$ cat config.mk
export PLATFORM = asap7
export DESIGN_NAME = core_if_fetch
export DESIGN_NICKNAME = d
export VERILOG_FILES = /design/src/rtl/core_if_fetch_pkg.sv /design/src/rtl/core_if_fetch_slot.sv /design/src/rtl/core_if_fetch.sv
export SDC_FILE = /design/constraint.sdc
export NUM_CORES = 1
export LEC_CHECK = 0
export BUFFER_PORTS_ARGS = -buffer_cell BUFx2_ASAP7_75t_R
export CAP_MARGIN = 15
export CORE_ASPECT_RATIO = 0.7
export CORE_UTILIZATION = 57
export CORNER = BC
export CTS_CLUSTER_SIZE = 28
export DETAILED_ROUTE_END_ITERATION = 7
export GPL_ROUTABILITY_DRIVEN = 0
export PLACE_DENSITY = 0.82
export SLEW_MARGIN = 20
export SYNTH_ARGS = -nofsm -noshare
export SYNTH_HDL_FRONTEND = slang
export SYNTH_HIERARCHICAL = 1
export SYNTH_MINIMUM_KEEP_SIZE = 0
export SYNTH_SLANG_ARGS = --single-unit
export TNS_END_PERCENT = 10
$ cat constraint.sdc
# times in ps, capacitances in fF
create_clock -name clk -period 430 [get_ports clk]
set_input_delay 21.5 -clock clk [delete_from_list [all_inputs] [get_ports clk]]
set_output_delay 21.5 -clock clk [all_outputs]
set_load 2 [all_outputs]
$ cat src/rtl/core_if_fetch_pkg.sv
`default_nettype none
// ============================================================================
// Module      : core_if_fetch_pkg
// Description : Shared types, constants and PC helpers for the fetch stage.
// Revision    : 1.0 - initial release
// ============================================================================
package core_if_fetch_pkg;

    localparam int unsigned C_XLEN     = 32;
    localparam logic [31:0] C_INST_NOP = 32'h0000_0013;
    localparam logic [31:0] C_RESET_PC = 32'h0000_0000;

    typedef enum logic [1:0] {
        IF_STATE_REQ  = 2'b00,
        IF_STATE_WAIT = 2'b01,
        IF_STATE_DROP = 2'b10,
        IF_STATE_BUF  = 2'b11
    } if_state_e;

    typedef struct packed {
        logic [C_XLEN-1:0] inst;
        logic [C_XLEN-1:0] addr;
    } if_entry_t;

    // Sequential PC; wraps naturally at 2^32.
    function automatic logic [C_XLEN-1:0] pc_incr(input logic [C_XLEN-1:0] pc);
        return pc + 32'd4;
    endfunction

    function automatic logic [C_XLEN-1:0] pc_align(input logic [C_XLEN-1:0] addr);
        return addr & ~32'h0000_0003;
    endfunction

endpackage
`default_nettype wire

$ cat src/rtl/core_if_fetch_slot.sv
`default_nettype none
// ============================================================================
// Module      : core_if_fetch_slot
// Description : Output register plus one-entry skid buffer with flush.
// Revision    : 1.0 - initial release
// ============================================================================
module core_if_fetch_slot
    import core_if_fetch_pkg::*;
#(
    parameter logic [31:0] NOP_INST = C_INST_NOP
) (
    input  logic      clk,
    input  logic      rst,
    input  logic      i_flush,
    input  logic      i_load_out,
    input  logic      i_load_buf,
    input  logic      i_pop_buf,
    input  logic      i_hold,
    input  if_entry_t i_entry,
    output logic      o_valid,
    output if_entry_t o_entry
);

    localparam if_entry_t C_EMPTY = {NOP_INST, 32'h0000_0000};

    logic      r_valid;
    if_entry_t r_entry;
    logic      r_buf_valid;
    if_entry_t r_buf;
    logic      w_pop;

    assign w_pop = i_pop_buf && r_buf_valid;

    // Output register: a valid entry is only kept while decode holds it.
    always_ff @(posedge clk or posedge rst) begin
        if (rst) begin
            r_valid <= 1'b0;
            r_entry <= C_EMPTY;
        end else if (i_flush) begin
            r_valid <= 1'b0;
            r_entry <= C_EMPTY;
        end else if (i_load_out) begin
            r_valid <= 1'b1;
            r_entry <= i_entry;
        end else if (w_pop) begin
            r_valid <= 1'b1;
            r_entry <= r_buf;
        end else if (!(r_valid && i_hold)) begin
            r_valid <= 1'b0;
            r_entry <= C_EMPTY;
        end
    end

    always_ff @(posedge clk or posedge rst) begin
        if (rst) begin
            r_buf_valid <= 1'b0;
            r_buf       <= C_EMPTY;
        end else if (i_flush || w_pop) begin
            r_buf_valid <= 1'b0;
        end else if (i_load_buf) begin
            r_buf_valid <= 1'b1;
            r_buf       <= i_entry;
        end
    end

    assign o_valid = r_valid;
    assign o_entry = r_entry;

endmodule
`default_nettype wire

$ cat src/rtl/core_if_fetch.sv
`default_nettype none
// ============================================================================
// Module      : core_if_fetch
// Description : Instruction fetch stage: PC, single-outstanding memory read
//               FSM, redirect/flush and hold-aware output register.
// Revision    : 1.0 - initial release
// ============================================================================
module core_if_fetch
    import core_if_fetch_pkg::*;
#(
    parameter logic [31:0] RESET_PC = C_RESET_PC,
    parameter logic [31:0] NOP_INST = C_INST_NOP
) (
    input  logic              clk,
    input  logic              rst,
    output logic              mem_req_out,
    output logic [C_XLEN-1:0] mem_addr_out,
    input  logic              mem_ready_in,
    input  logic              mem_rvalid_in,
    input  logic [C_XLEN-1:0] mem_rdata_in,
    input  logic              jump_en_in,
    input  logic [C_XLEN-1:0] jump_addr_in,
    input  logic              hold_in,
    output logic              inst_valid_out,
    output logic [C_XLEN-1:0] inst_out,
    output logic [C_XLEN-1:0] inst_addr_out
);

    if_state_e         r_state;
    if_state_e         w_state_nxt;
    logic [C_XLEN-1:0] r_pc;

    logic              w_valid;
    if_entry_t         w_entry;
    logic              w_out_free;
    logic              w_accept;
    logic              w_rsp;
    logic              w_load_out;
    logic              w_load_buf;
    logic              w_pop_buf;

    assign w_out_free = !w_valid || !hold_in;

    // No request while in reset, while redirecting, or while decode is stalled on us.
    assign mem_req_out  = !rst && (r_state == IF_STATE_REQ) && !jump_en_in
                          && !(w_valid && hold_in);
    assign mem_addr_out = r_pc;
    assign w_accept     = mem_req_out && mem_ready_in;

    assign w_rsp      = (r_state == IF_STATE_WAIT) && mem_rvalid_in;
    assign w_load_out = w_rsp && w_out_free && !jump_en_in;
    assign w_load_buf = w_rsp && !w_out_free && !jump_en_in;
    assign w_pop_buf  = (r_state == IF_STATE_BUF) && !hold_in && !jump_en_in;

    always_ff @(posedge clk or posedge rst) begin
        if (rst) begin
            r_state <= IF_STATE_REQ;
        end else begin
            r_state <= w_state_nxt;
        end
    end

    // Redirect outranks every other event in every state.
    always_comb begin
        w_state_nxt = r_state;
        case (r_state)
            IF_STATE_REQ: begin
                if (!jump_en_in && w_accept) begin
                    w_state_nxt = IF_STATE_WAIT;
                end
            end
            IF_STATE_WAIT: begin
                if (jump_en_in) begin
                    w_state_nxt = mem_rvalid_in ? IF_STATE_REQ : IF_STATE_DROP;
                end else if (mem_rvalid_in) begin
                    w_state_nxt = w_out_free ? IF_STATE_REQ : IF_STATE_BUF;
                end
            end
            IF_STATE_DROP: begin
                if (mem_rvalid_in) begin
                    w_state_nxt = IF_STATE_REQ;
                end
            end
            IF_STATE_BUF: begin
                if (jump_en_in || !hold_in) begin
                    w_state_nxt = IF_STATE_REQ;
                end
            end
            default: begin
                w_state_nxt = IF_STATE_REQ;
            end
        endcase
    end

    // PC only advances once the word for the current PC has returned.
    always_ff @(posedge clk or posedge rst) begin
        if (rst) begin
            r_pc <= RESET_PC;
        end else if (jump_en_in) begin
            r_pc <= pc_align(jump_addr_in);
        end else if (w_rsp) begin
            r_pc <= pc_incr(r_pc);
        end
    end

    core_if_fetch_slot #(
        .NOP_INST (NOP_INST)
    ) u_slot (
        .clk        (clk),
        .rst        (rst),
        .i_flush    (jump_en_in),
        .i_load_out (w_load_out),
        .i_load_buf (w_load_buf),
        .i_pop_buf  (w_pop_buf),
        .i_hold     (hold_in),
        .i_entry    ({mem_rdata_in, r_pc}),
        .o_valid    (w_valid),
        .o_entry    (w_entry)
    );

    assign inst_valid_out = w_valid;
    assign inst_out       = w_entry.inst;
    assign inst_addr_out  = w_entry.addr;

endmodule
`default_nettype wire
After elaboration in Yosys (flattened, before gate mapping)
Cells that the tools add are included.
Word-level totals
  output and inout bits: 98
  word-level logic and storage cells: 66
  register bits after elaboration: 164
Cells by class
  add/subtract/negate cells: 1
  muxes and demuxes: 20
  reductions and logical operators: 28
  equal/unequal tests: 8
  bitwise logic cells: 1
Operator list (number)
  64-bit two-way mux: 4
  32-bit two-way mux: 2
  32-bit by 3-bit adder with 32-bit output (second input constant): 1
  1-bit logical AND: 14
  2-bit two-way mux: 7
  2-bit case mux with 4 select lines: 1
  1-bit zero test: 6
  1-bit two-way mux: 6
  2-bit == test (second input constant): 2
  2-bit by 1-bit inequality test with 1-bit output (second input constant): 2
  4-bit by 2-bit inequality test with 1-bit output (second input constant): 1
  4-bit AND reduction: 1
  2-bit nonzero test: 2
  1-bit logical OR: 3
  3-bit inequality test (second input constant): 1
  2-bit by 1-bit == test with 1-bit output (second input constant): 1
  2-bit zero test: 1
  2-bit inequality test (second input constant): 1
  2-bit AND reduction: 1
  1-bit NOT: 1

Longest topological paths before layout
Gate-level depths: netlist (run 1).
  word-level depth: 8
  mapped depth: 10
  mapped depth without buffers: 7

Hierarchy
Netlist (run 1), hierarchy kept.
By module, submodules not included
  core_if_fetch_slot: area an instance 90.440 um^2, cells an instance 570, instances 1, sequential area each 49.280 um^2
  core_if_fetch: area an instance 34.700 um^2, cells an instance 261, instances 1, sequential area each 12.131 um^2

Least setup slack after synthesis (run 1)
OpenSTA, ideal clock, no wires.
  path type: flip-flop to flip-flop
  start point: register r_state[0]
  end point: register u_slot.r_entry, in the netlist u_slot/o_entry[45]
  arrival time: 237.7 ps
  setup time: 15.4 ps
  period minus slack after synthesis: 253.2 ps
  data required time: 414.6 ps
  setup slack: 176.8 ps
  stages on the path, launching flop included: 10
  path through: DFFASRHQNx1 > INVx1 > NAND2x1 > AOI211x1 > BUFx3 > INVx1 > AO21x1 > BUFx3 > BUFx3 > OAI22x1
Between the ends
  elaborated cells between the ends (all ways): 12
RTL lines
  from (decl): line core_if_fetch.sv:29  | if_state_e r_state;
  from (signal assigned): line core_if_fetch.sv:59  | r_state <= w_state_nxt;
  2-bit by 1-bit == test with 1-bit output (*): line core_if_fetch.sv:50  | assign w_rsp = (r_state == IF_STATE_WAIT) && mem_rvalid_in;
  1-bit logical AND (*): line core_if_fetch.sv:50
  1-bit logical AND (*) (2 in series): line core_if_fetch.sv:51  | assign w_load_out = w_rsp && w_out_free && !jump_en_in;
  net w_load_out: line core_if_fetch.sv:38  | logic w_load_out;
  64-bit two-way mux: line core_if_fetch_slot.sv:42  | end else if (i_load_out) begin
  64-bit two-way mux: line core_if_fetch_slot.sv:39  | end else if (i_flush) begin
  to (signal assigned): line core_if_fetch_slot.sv:44  | r_entry <= i_entry;
  to (signal assigned): line core_if_fetch_slot.sv:47  | r_entry <= r_buf;
  to (decl): line core_if_fetch_slot.sv:27  | if_entry_t r_entry;
The timed path passes the listed nets; every way through them passes the cells marked *.
A chain may end at the register's enable or synchronous reset.

Worst setup path after layout (run 1)
  start point: register r_state[1]
  end point: register u_slot/r_buf[34] in the netlist's numbering
Between the ends
  elaborated cells between the ends (all ways): 11
RTL lines
  2-bit by 1-bit == test with 1-bit output: line core_if_fetch.sv:50
  1-bit logical AND: line core_if_fetch.sv:50
  1-bit logical AND (2 in series): line core_if_fetch.sv:52  | assign w_load_buf = w_rsp && !w_out_free && !jump_en_in;
  net w_load_buf: line core_if_fetch.sv:39  | logic w_load_buf;
  2-bit AND reduction (no line)
  to (signal assigned): line core_if_fetch_slot.sv:62  | r_buf <= i_entry;
  to (decl): line core_if_fetch_slot.sv:29  | if_entry_t r_buf;
The timed path passes the listed nets, and every way through them passes these cells.

==> summary.md, run 1 <==
| Metric | Value |
|---|---|
| Maximum vdd drop | 2.911 mV |
| Clk_skew | 7.451 ps |
| Total power | 1171 µW |
| Register-to-Register Path Depth | 8 |
| Worst Path Max Fanout | 70 |
| Top_reg_cell synth | DFFASRHQNx1 |
| Row cnt | 45 |
| Highest-delay cell along the critical path | DFFASRHQNx1 |
| Most common cell after layout, fill and taps aside | BUFx2 |
| Worst setup SP type | flop |
| Setup crit start | r_state[1] |
| Hold Buf Count CTS | 169 |
| Nets | 1382 |
| Post-CTS setup buffers | 0 |
| Cell family with most CP delay | simple AND/OR/NAND/NOR gates |
| CP Cell Sequence | AND2x2, AND5x1, INVx1, AO211x2, BUFx6f, NAND2x1, OA21x2, BUFx2 |
| Antenna-violating nets left | 0 |
| Status | complete, no violations |
| First-pass GRT wire length | 4285 µm |
| Detailed Route WL | 2711 µm |
| Most frequent cells in the layout | BUFx2, DFFASRHQNx1, TIEHIx1 |
| CTS tree | built |
| Worst setup path end | u_slot/r_buf[34] |
| Gr ovfl total | 0 |
| Max incr delay on CP | 57 ps |
| Synthesized area per cell | 0.1506 µm² |
| Hold crit path type | input pin to flop |
| Area grow syn2layout | 29.81% |
| Kind of critical path | flop to flop |
| Post-DR vias/cell | 6.882 |
| Synth top area cells | DFFASRHQNx1, OA21x2, NAND2x1, OAI22x1, INVx1 |
| Leakage power | 0.08933 µW |
| CTS clk-pin slew, worst paths | 13 ps |
| Power Dens Cells | 7206 mW/mm² |
| Largest net degree at the start of global routing | 81 |
| I/O pin count | 168 |
| Detailed Routing Iterations Pass 1 | 4 |
| Clock Latency Late Sink | 66 ps |
| RSZ-0062 raised after global routing | no |
| Top-area cell type share of the netlist area | 0.4907 |
| Initial drt markers | 334 |
| Min cycle time layout | 357.5 ps |
| Wire per inst | 1.916 µm |
| Ant diodes | 0 |
| Via count | 9738 |
| Critical Path End Type | flop |
| Async S/R FF share, synth | 1.000 |
| H-tree Lvls | 4 |
| Port Buf Inserts | 163 |
| Setup violators final | 0 |
| Setup TNS | 0 ps |
| Die area | 283.7 µm² |
| Final period util | 0.8314 |
| Hpwl dp | 1773 µm |
| Critical Path Stages | 8 |
| Sink Count | 162 |
| Slew HR | 0.3281 |
| Clock buffer depth | 2 |
| # resized after CTS | 0 |
| Max-slew violation count | 0 |
| Yosys top cell by area | DFFASRHQNx1 |
| Vias in the first global route | 8952 |
| CP Buf/Inv Count | 3 |
| Worst Path Required | 480 ps |
| Sequential share of the synthesized area | 0.4907 |
| Slew @ Worst Pin | 215.0 ps |
| Netlist cell types | 37 |
| Die Y-Extent | 14.40 µm |
| R2R Setup Slk | 73 ps |
| WP data arrival | 408 ps |
| Reg2reg start | r_state[1] |
| Hold Vio Cnt, Final | 0 |
| Layout cell share with drive strength beyond 1 | 0.4423 |
| Root buf cell | BUFx4 |
| Mapped Area | 125.1 µm² |
| Core area | 214.5 µm² |
| R2r endpoint | u_slot/r_buf[34] |
| Drt drc | 0 |
| Synth Instances | 831 |
| CTS Buf Count | 17 |
| Ys Warns | 33 |
| Max Fclk | 2797 MHz |
| Synthesis-stage register bit count | 162 |
| Die X | 19.71 µm |
| Max Cap Viol | 0 |
| Initial Util | 0.5833 |
| Total GRT Usage | 0.1153 |
synthesized netlist by cell type, drive strengths merged, types with 5 or more instances:
master and count:
XNOR2 11, BUF 60, OR5 11, OR3 15
NAND2 136, OAI22 61, OR4 35, AND2 24
DFFASRHQN 162, AO22 5, INV 106, OA21 134
OAI21 13, AO21 16, OA211 7
stage by stage:
step / hold slack (ps) / utilization / setup WS [ps] / area (µm²) / std cells
floorplan: 23.40 / - / 64.44 / 132.4 / 996
global placement: 36.71 / 0.6683 / 116.5 / 143.4 / 1202
detailed placement: 37.07 / 0.6683 / 115.3 / 143.4 / 1202
CTS: 0.06831 / 0.7531 / 111.8 / 161.6 / 1403
global route: 0.3875 / 0.7572 / 89.35 / 162.5 / 1415
finish: 2.402 / 0.7572 / 72.52 / 162.5 / 1415
cell families after synthesis:
| logic type | share of synthesized area |
|---|---|
| buffers and inverters | 0.07736 |
| AOI/OAI and AO/OA | 0.2409 |
| xor gates and xnor gates | 0.01410 |
| other | 0.001049 |
| DFF | 0.4907 |
| and+or+nand+nor | 0.1758 |
registers in the layout, indices dropped and copies added (netlist names):
signal	count
u_slot/o_entry	64
u_slot/r_buf	64
mem_addr_out	30
r_state	2
u_slot/o_valid	1
u_slot/r_buf_valid	1
layout make-up:
| cell class | count | area [µm²] |
|---|---|---|
| Tap cell | 90 | 2.624 |
| Fill cell | 1046 | 52.09 |
| Inverter | 106 | 4.680 |
| Sequential cell | 162 | 61.41 |
| Clock inverter | 11 | 1.691 |
| Timing Repair Buffer | 357 | 26.56 |
| Clock buffer | 21 | 4.184 |
| Tie cell | 168 | 7.348 |
| Multi-Input combinational cell | 500 | 53.95 |
worst min-delay path, delay by kind of cell:
family	cells	cell delay, ps
buffers and inverters	2	24
AO/OA/AOI/OAI	2	32
metal layers:
metal	wire, µm	global-route usage
M7	0	0
M6	0	0
M5	90	0.03162
M4	341	0.03865
M3	1326	0.2299
M2	953	0.2673
power breakdown:
| part | switching (µW) | internal [µW] | leakage (µW) |
|---|---|---|---|
| registers | 19.9 | 432 | 0.0188 |
| logic | 101 | 87.3 | 0.0658 |
| clock network | 240 | 290 | 0.00479 |
| total | 361 | 809 | 0.0893 |
worst min-delay path by stage:
| stage | startpoint | endpoint | slack (ps) | cells after the start |
|---|---|---|---|---|
| floorplan | jump_addr_in[29] | mem_addr_out[29] | 23 | 2 |
| global placement | jump_addr_in[19] | mem_addr_out[19] | 37 | 2 |
| detailed placement | jump_addr_in[19] | mem_addr_out[19] | 37 | 2 |
| CTS | jump_addr_in[14] | mem_addr_out[14] | 0.07 | 5 |
| global route | mem_rdata_in[1] | u_slot/o_entry[33] | 0.4 | 4 |
| finish | mem_rdata_in[1] | u_slot/o_entry[33] | 2 | 4 |
Power figures use the tool's default switching activity.
==> inputs of run 2 (changes only) <==
clock period = 330 ps   (was 430 ps; I/O delays follow)
==> run 2 against run 1 <==
Against the previous run: sequential share of layout area fell by 0.38 points; core utilization rose by 0.77 points; cell area rose by 1.0%; critical path depth did not move; worst setup slack got worse by 16 ps; sequential cell count did not move; first-iteration DRC count fell by 36%; clock skew fell by 2.6 ps; non-clock buffer count rose by 19; final cell count rose by 1.3%.
==> summary.md, run 2 (synthesis gave the netlist of run 1 again) <==
| Metric | Value |
|---|---|
| Status | complete, no violations |
| Antenna-violating nets left | 0 (unchanged) |
| Final core occ | 0.7649 (+0.007747) |
| Slew HR | 0.3240 (-0.004108) |
| R2r endpoint | u_slot/r_buf[47] |
| Row cnt | 45 (unchanged) |
| Via count | 9837 (+1.0%) |
| WHS Path Cells | 6 (+2) |
| H-tree Lvls | 4 (unchanged) |
| Port Buf Inserts | 163 (unchanged) |
| Hpwl dp | 1795 µm (+1.2%) |
| Largest net degree at the start of global routing | 81 (unchanged) |
| Maximum vdd drop | 5.125 mV (+76%) |
| Worst Path Required | 379 ps (-102 ps) |
| Worst setup SP type | flop |
| Detailed Route WL | 2794 µm (+3.1%) |
| Register area | 61.41 µm² (unchanged) |
| Fill count | 1014 (-3.1%) |
| Clock buffer depth | 2 (unchanged) |
| Worst hold endpoint | mem_addr_out[29] |
| Nets | 1401 (+1.4%) |
| M4 WL | 367 µm (+7.6%) |
| Area grow syn2layout | 31.14% |
| Gr ovfl total | 0 (unchanged) |
| CTS tree | built |
| Root buf cell | BUFx4 |
| I/O pin count | 168 (unchanged) |
| Max Cap Viol | 0 (unchanged) |
| Hold Path Origin | jump_addr_in[29] |
| Min cycle time layout | 273.7 ps (-83.81 ps) |
| Layout cell share with drive strength beyond 1 | 0.4501 (+0.007885) |
| RSZ-0062 raised after global routing | no |
| # resized after CTS | 0 (unchanged) |
| Wire per inst | 1.948 µm (+1.7%) |
| Final period util | 0.8293 (-0.002049) |
| Initial Util | 0.5833 (unchanged) |
| Setup violators final | 0 (unchanged) |
| Post-CTS setup buffers | 0 (unchanged) |
| Worst Path Max Fanout | 38 (-46%) |
| CTS Buf Count | 17 (unchanged) |
| Hold Vio Cnt, Final | 0 (unchanged) |
| Register-to-Register Path Depth | 8 (unchanged) |
| Drt drc | 0 (unchanged) |
| Setup TNS | 0 ps (unchanged) |
| Die X | 19.71 µm (unchanged) |
| First-pass GRT wire length | 4474 µm (+4.4%) |
| Total GRT Usage | 0.1196 (+0.004319) |
| CTS clk-pin slew, worst paths | 14 ps (about the same) |
| Leakage power | 0.08998 µW (+0.72%) |
| R2R Setup Slk | 56 ps (-16 ps) |
| Clock Latency Late Sink | 65 ps (about the same) |
| Most common cell after layout, fill and taps aside | BUFx2 |
| Die Y-Extent | 14.40 µm (unchanged) |
| Power Dens Cells | 9129 mW/mm² (+27%) |
| Max Fclk | 3654 MHz (+31%) |
| Post-DR vias/cell | 6.860 (-0.32%) |
| Critical Path End Type | flop |
| Final WS setup | 56.33 ps (-16.19 ps) |
| Reg2reg start | r_state[1] |
| Detailed Routing Iterations Pass 1 | 4 (unchanged) |
| Most frequent cells in the layout | BUFx2, DFFASRHQNx1, TIEHIx1 |
| Kind of critical path | flop to flop |
| Area of the multi-input gates | 53.95 µm² (unchanged) |
| DR top layer | M5 |
| WL M2 | 957 µm (+0.42%) |
| Ant diodes | 0 (unchanged) |
| Max-slew violation count | 0 (unchanged) |
| WP data arrival | 322 ps (-86 ps) |
| Die area | 283.7 µm² (unchanged) |
| Slew @ Worst Pin | 216.3 ps (+1.314 ps) |
| Hold crit path type | input pin to flop |
| Sink Count | 162 (unchanged) |
| Clk_skew | 4.840 ps (-2.611 ps) |
| DP Worst Slack | 76.89 ps (-38.46 ps) |
| M3 WL | 1380 µm (+4.1%) |
| Vias in the first global route | 9190 (+2.7%) |
| Initial drt markers | 214 (-36%) |
| Core area | 214.5 µm² (unchanged) |
| Hold Buf Count CTS | 189 (+12%) |
==> run 2: cell types whose count changed in the layout (fill, tap and decap cells not counted), sizes merged <==
cell     previous run  this run
BUF               378       395
CKINVDC             3         6
INV               114       113
==> run 2: critical path: stages, from the launching register on <==
cell and delay (ps):
DFFASRHQNx1 57, AND2x2 24, AND5x1 31, INVx1 11, AO211x2 37, BUFx6f 29
NAND2x1 18, OA21x2 18, BUFx2 13
==> run 2: power breakdown <==
part / internal [µW] / switching [µW]
logic: 118 / 134
clock network: 326 / 332
registers: 562 / 26.4
total: 1010 / 492
==> run 2: final cells by class <==
type | instances | share of cell area
timing repair buffer | 376 | 0.1703
tap | 90 | 0.01599
inverter | 106 | 0.02852
clock buffer | 19 | 0.02141
sequential | 162 | 0.3742
clock inverter | 13 | 0.01608
multi-input combinational | 500 | 0.3287
tie | 168 | 0.04478
==> run 2: worst max path at each step <==
stage,to,cells after the start,slack (ps),from
after global routing,u_slot/r_buf[52],8,53,r_state[1]
after detailed placement,u_slot/o_entry[7],7,77,r_state[1]
after floorplan,u_slot/o_entry[45],9,77,r_state[0]
after CTS,u_slot/r_buf[49],8,65,r_state[1]
after global placement,u_slot/o_entry[7],7,81,r_state[1]
final,u_slot/r_buf[47],8,56,r_state[1]
==> run 2: stage by stage <==
stage / area, µm² / total power, µW / cells / hold WS [ps]
2_1_floorplan: 132.4 / 745.4 / 996 / 18.40
3_5_place_dp: 143.7 / 802.5 / 1206 / 32.22
6_report: 164.1 / 1498 / 1434 / 1.334
4_1_cts: 163.6 / 1492 / 1427 / 0.1735
5_1_grt: 164.1 / 1533 / 1434 / 1.034
3_3_place_gp: 143.7 / 800.5 / 1206 / 31.81
==> run 2: per-layer routing <==
| metal | up-vias | global-route usage |
|---|---|---|
| M4 | 107 | 0.03879 |
| M2 | 5302 | 0.2786 |
| M5 | 0 | 0.02931 |
| M3 | 782 | 0.2410 |
| M1 | 3646 | - |
| M7 | - | 0 |
| M6 | 0 | 0 |
==> inputs of run 3 (changes only) <==
CORE_UTILIZATION = 52   (was 57)
PLACE_DENSITY = 0.79   (was 0.82)
clock period = 230 ps   (was 330 ps; I/O delays follow)
==> run 3 against run 2 <==
Against the previous run: first-iteration DRC count is 22% higher; register-to-register slack worse by 69 ps; combinational power increased by 55%; global-route usage is 0.53 points lower; the run now ends with setup timing unresolved; clock-buffer cell count grew 8.
==> summary.md, run 3 (synthesis gave the netlist of run 1 again) <==
| Metric | Value |
|---|---|
| CTS tree | built |
| Nets | 1456 (+3.9%) |
| Hold crit path type | input pin to flop |
| Initial Util | 0.5340 (-0.04931) |
| First-pass GRT wire length | 4644 µm (+3.8%) |
| Post-route insts no fill | 1493 (+4.1%) |
| WL M2 | 1043 µm (+9.0%) |
| CTS Buf Count | 17 (unchanged) |
| Cell family with most CP delay | simple AND/OR/NAND/NOR gates |
| Row cnt | 47 (+4.4%) |
| Min cycle time layout | 242.5 ps (-31.19 ps) |
| CTS clk-pin slew, worst paths | 12 ps (-2 ps) |
| Detailed Route WL | 2873 µm (+2.8%) |
| CP Cell Sequence | AND2x2, AND5x1, INVx1, AO211x2, BUFx12f, NAND2x1, OA21x2, BUFx2 |
| CP Buf/Inv Count | 3 (unchanged) |
| Power Dens Cells | 13310 mW/mm² (+46%) |
| I/O pin count | 168 (unchanged) |
| Drt drc | 0 (unchanged) |
| Status | finished, violations left |
| Post-DR vias/cell | 6.839 (-0.30%) |
| Detailed Routing Iterations Pass 1 | 4 (unchanged) |
| Worst setup SP type | flop |
| Slew @ Worst Pin | 117.8 ps (-98.54 ps) |
| RSZ-0062 raised after global routing | yes |
| Max Fclk | 4124 MHz (+13%) |
| Final WS setup | -12.48 ps (-68.81 ps) |
| Via count | 10210 (+3.8%) |
| Setup violators final | 7 (+7) |
| Wire per inst | 1.924 µm (-1.2%) |
| Root buf cell | BUFx4 |
| Antenna-violating nets left | 0 (unchanged) |
| Highest-delay cell along the critical path | DFFASRHQNx1 |
| Worst Path Required | 280 ps (-99 ps) |
| Placed Cells incl. Taps | 1224 (+1.5%) |
| Sink Count | 162 (unchanged) |
| Die X | 20.54 µm (+4.2%) |
| M4 WL | 334 µm (-9.0%) |
| Die Y-Extent | 14.98 µm (+4.0%) |
| Critical Path Stages | 8 (unchanged) |
| WHS Path Cells | 5 (-1) |
| Hold Vio Cnt, Final | 0 (unchanged) |
| Area grow syn2layout | 34.82% |
| Slew HR | 0.6319 (+0.3079) |
| Worst Path Max Fanout | 40 (+5.3%) |
| M3 WL | 1399 µm (+1.4%) |
| Register-to-Register Path Depth | 8 (unchanged) |
| Most frequent cells in the layout | BUFx2, DFFASRHQNx1, TIEHIx1 |
| Largest net degree at the start of global routing | 63 (-22%) |
| Layout cell share with drive strength beyond 1 | 0.4746 (+0.02448) |
| H-tree Lvls | 4 (unchanged) |
| Final core occ | 0.7199 (-0.04501) |
| Final period util | 1.054 (+0.2250) |
| Hpwl dp | 1851 µm (+3.1%) |
| WHS | 2.982 ps (+1.648 ps) |
| Gr ovfl total | 0 (unchanged) |
| Vias in the first global route | 9400 (+2.3%) |
| Maximum vdd drop | 5.312 mV (+3.6%) |
| Clk_skew | 4.437 ps (-0.4032 ps) |
| Leakage power | 0.09543 µW (+6.1%) |
| WP data arrival | 292 ps (-30 ps) |
| Kind of critical path | flop to flop |
| Max incr delay on CP | 48 ps (-9 ps) |
| Max-slew violation count | 0 (unchanged) |
| Clock buffer depth | 2 (unchanged) |
| Placement Cell Area | 145.5 µm² (+1.3%) |
| Total GRT Usage | 0.1143 (-0.005307) |
| Ant diodes | 0 (unchanged) |
| Port Buf Inserts | 163 (unchanged) |
| Initial drt markers | 262 (+22%) |
| Most common cell after layout, fill and taps aside | BUFx2 |
| Design Area, Final | 168.7 µm² (+2.8%) |
| Critical Path End Type | flop |
| Core area | 234.4 µm² (+9.2%) |
| Die area | 307.7 µm² (+8.4%) |
| Max Cap Viol | 0 (unchanged) |
| Clock Latency Late Sink | 64 ps (about the same) |
| Failing checks | setup timing |
## run 3: layout make-up
class | count | area [µm²]
well taps | 94 | 2.741
multi-input cells | 500 | 54.08
flip-flops and latches | 162 | 61.41
inverters | 106 | 4.695
clock inverters | 5 | 0.4374
repair buffers | 431 | 33.07
clock buffers | 27 | 4.943
tie cells | 168 | 7.348
fillers | 1076 | 65.64
## run 3: tightest hold or removal path, stage by stage
cell,delay (ps)
BUFx2,10
BUFx2,12
BUFx2,13
BUFx2,14
OA21x2,16
## run 3: report_power, final
group / switching (µW) / internal (µW)
Clock: 412 / 600
Sequential: 35.5 / 807
Combinational: 202 / 189
## run 3: final timing paths
path,start,slack (ps),to
setup reg to reg,r_state[1],-12,u_slot/r_buf[38]
hold / removal,mem_rdata_in[24],3,u_slot/r_buf[56]
setup / recovery,r_state[1],-12,u_slot/r_buf[38]
max in group asynchronous,rst,142,u_slot/r_buf[25]
hold reg to reg,u_slot/o_entry[45],39,u_slot/o_entry[45]
min in group asynchronous,rst,5,u_slot/r_buf[16]
## run 3: what timing repair did
item                                    in CTS  in global routing
setup buffers                                0                  1
endpoints found under the setup margin       0                 92
hold endpoints to repair                   152                  0
resized for setup                            0                 13
hold buffers                               236                  0
## run 3: metrics by stage
step                      setup slack [ps]  power, µW  setup TNS (ps)
after floorplan                     -23.17       1069           -1450
after global placement               9.865       1157               0
after detailed placement             6.760       1159               0
after CTS                            2.751       2238               0
after global routing                -16.42       2298          -64.64
final                               -12.48       2246          -32.15
## run 3: metal layers
layer	share of wire	global-route usage
M2	0.36	0.2746
M3	0.49	0.2243
M4	0.12	0.03137
M5	0.033	0.03131
M6	0	0
M7	0	0
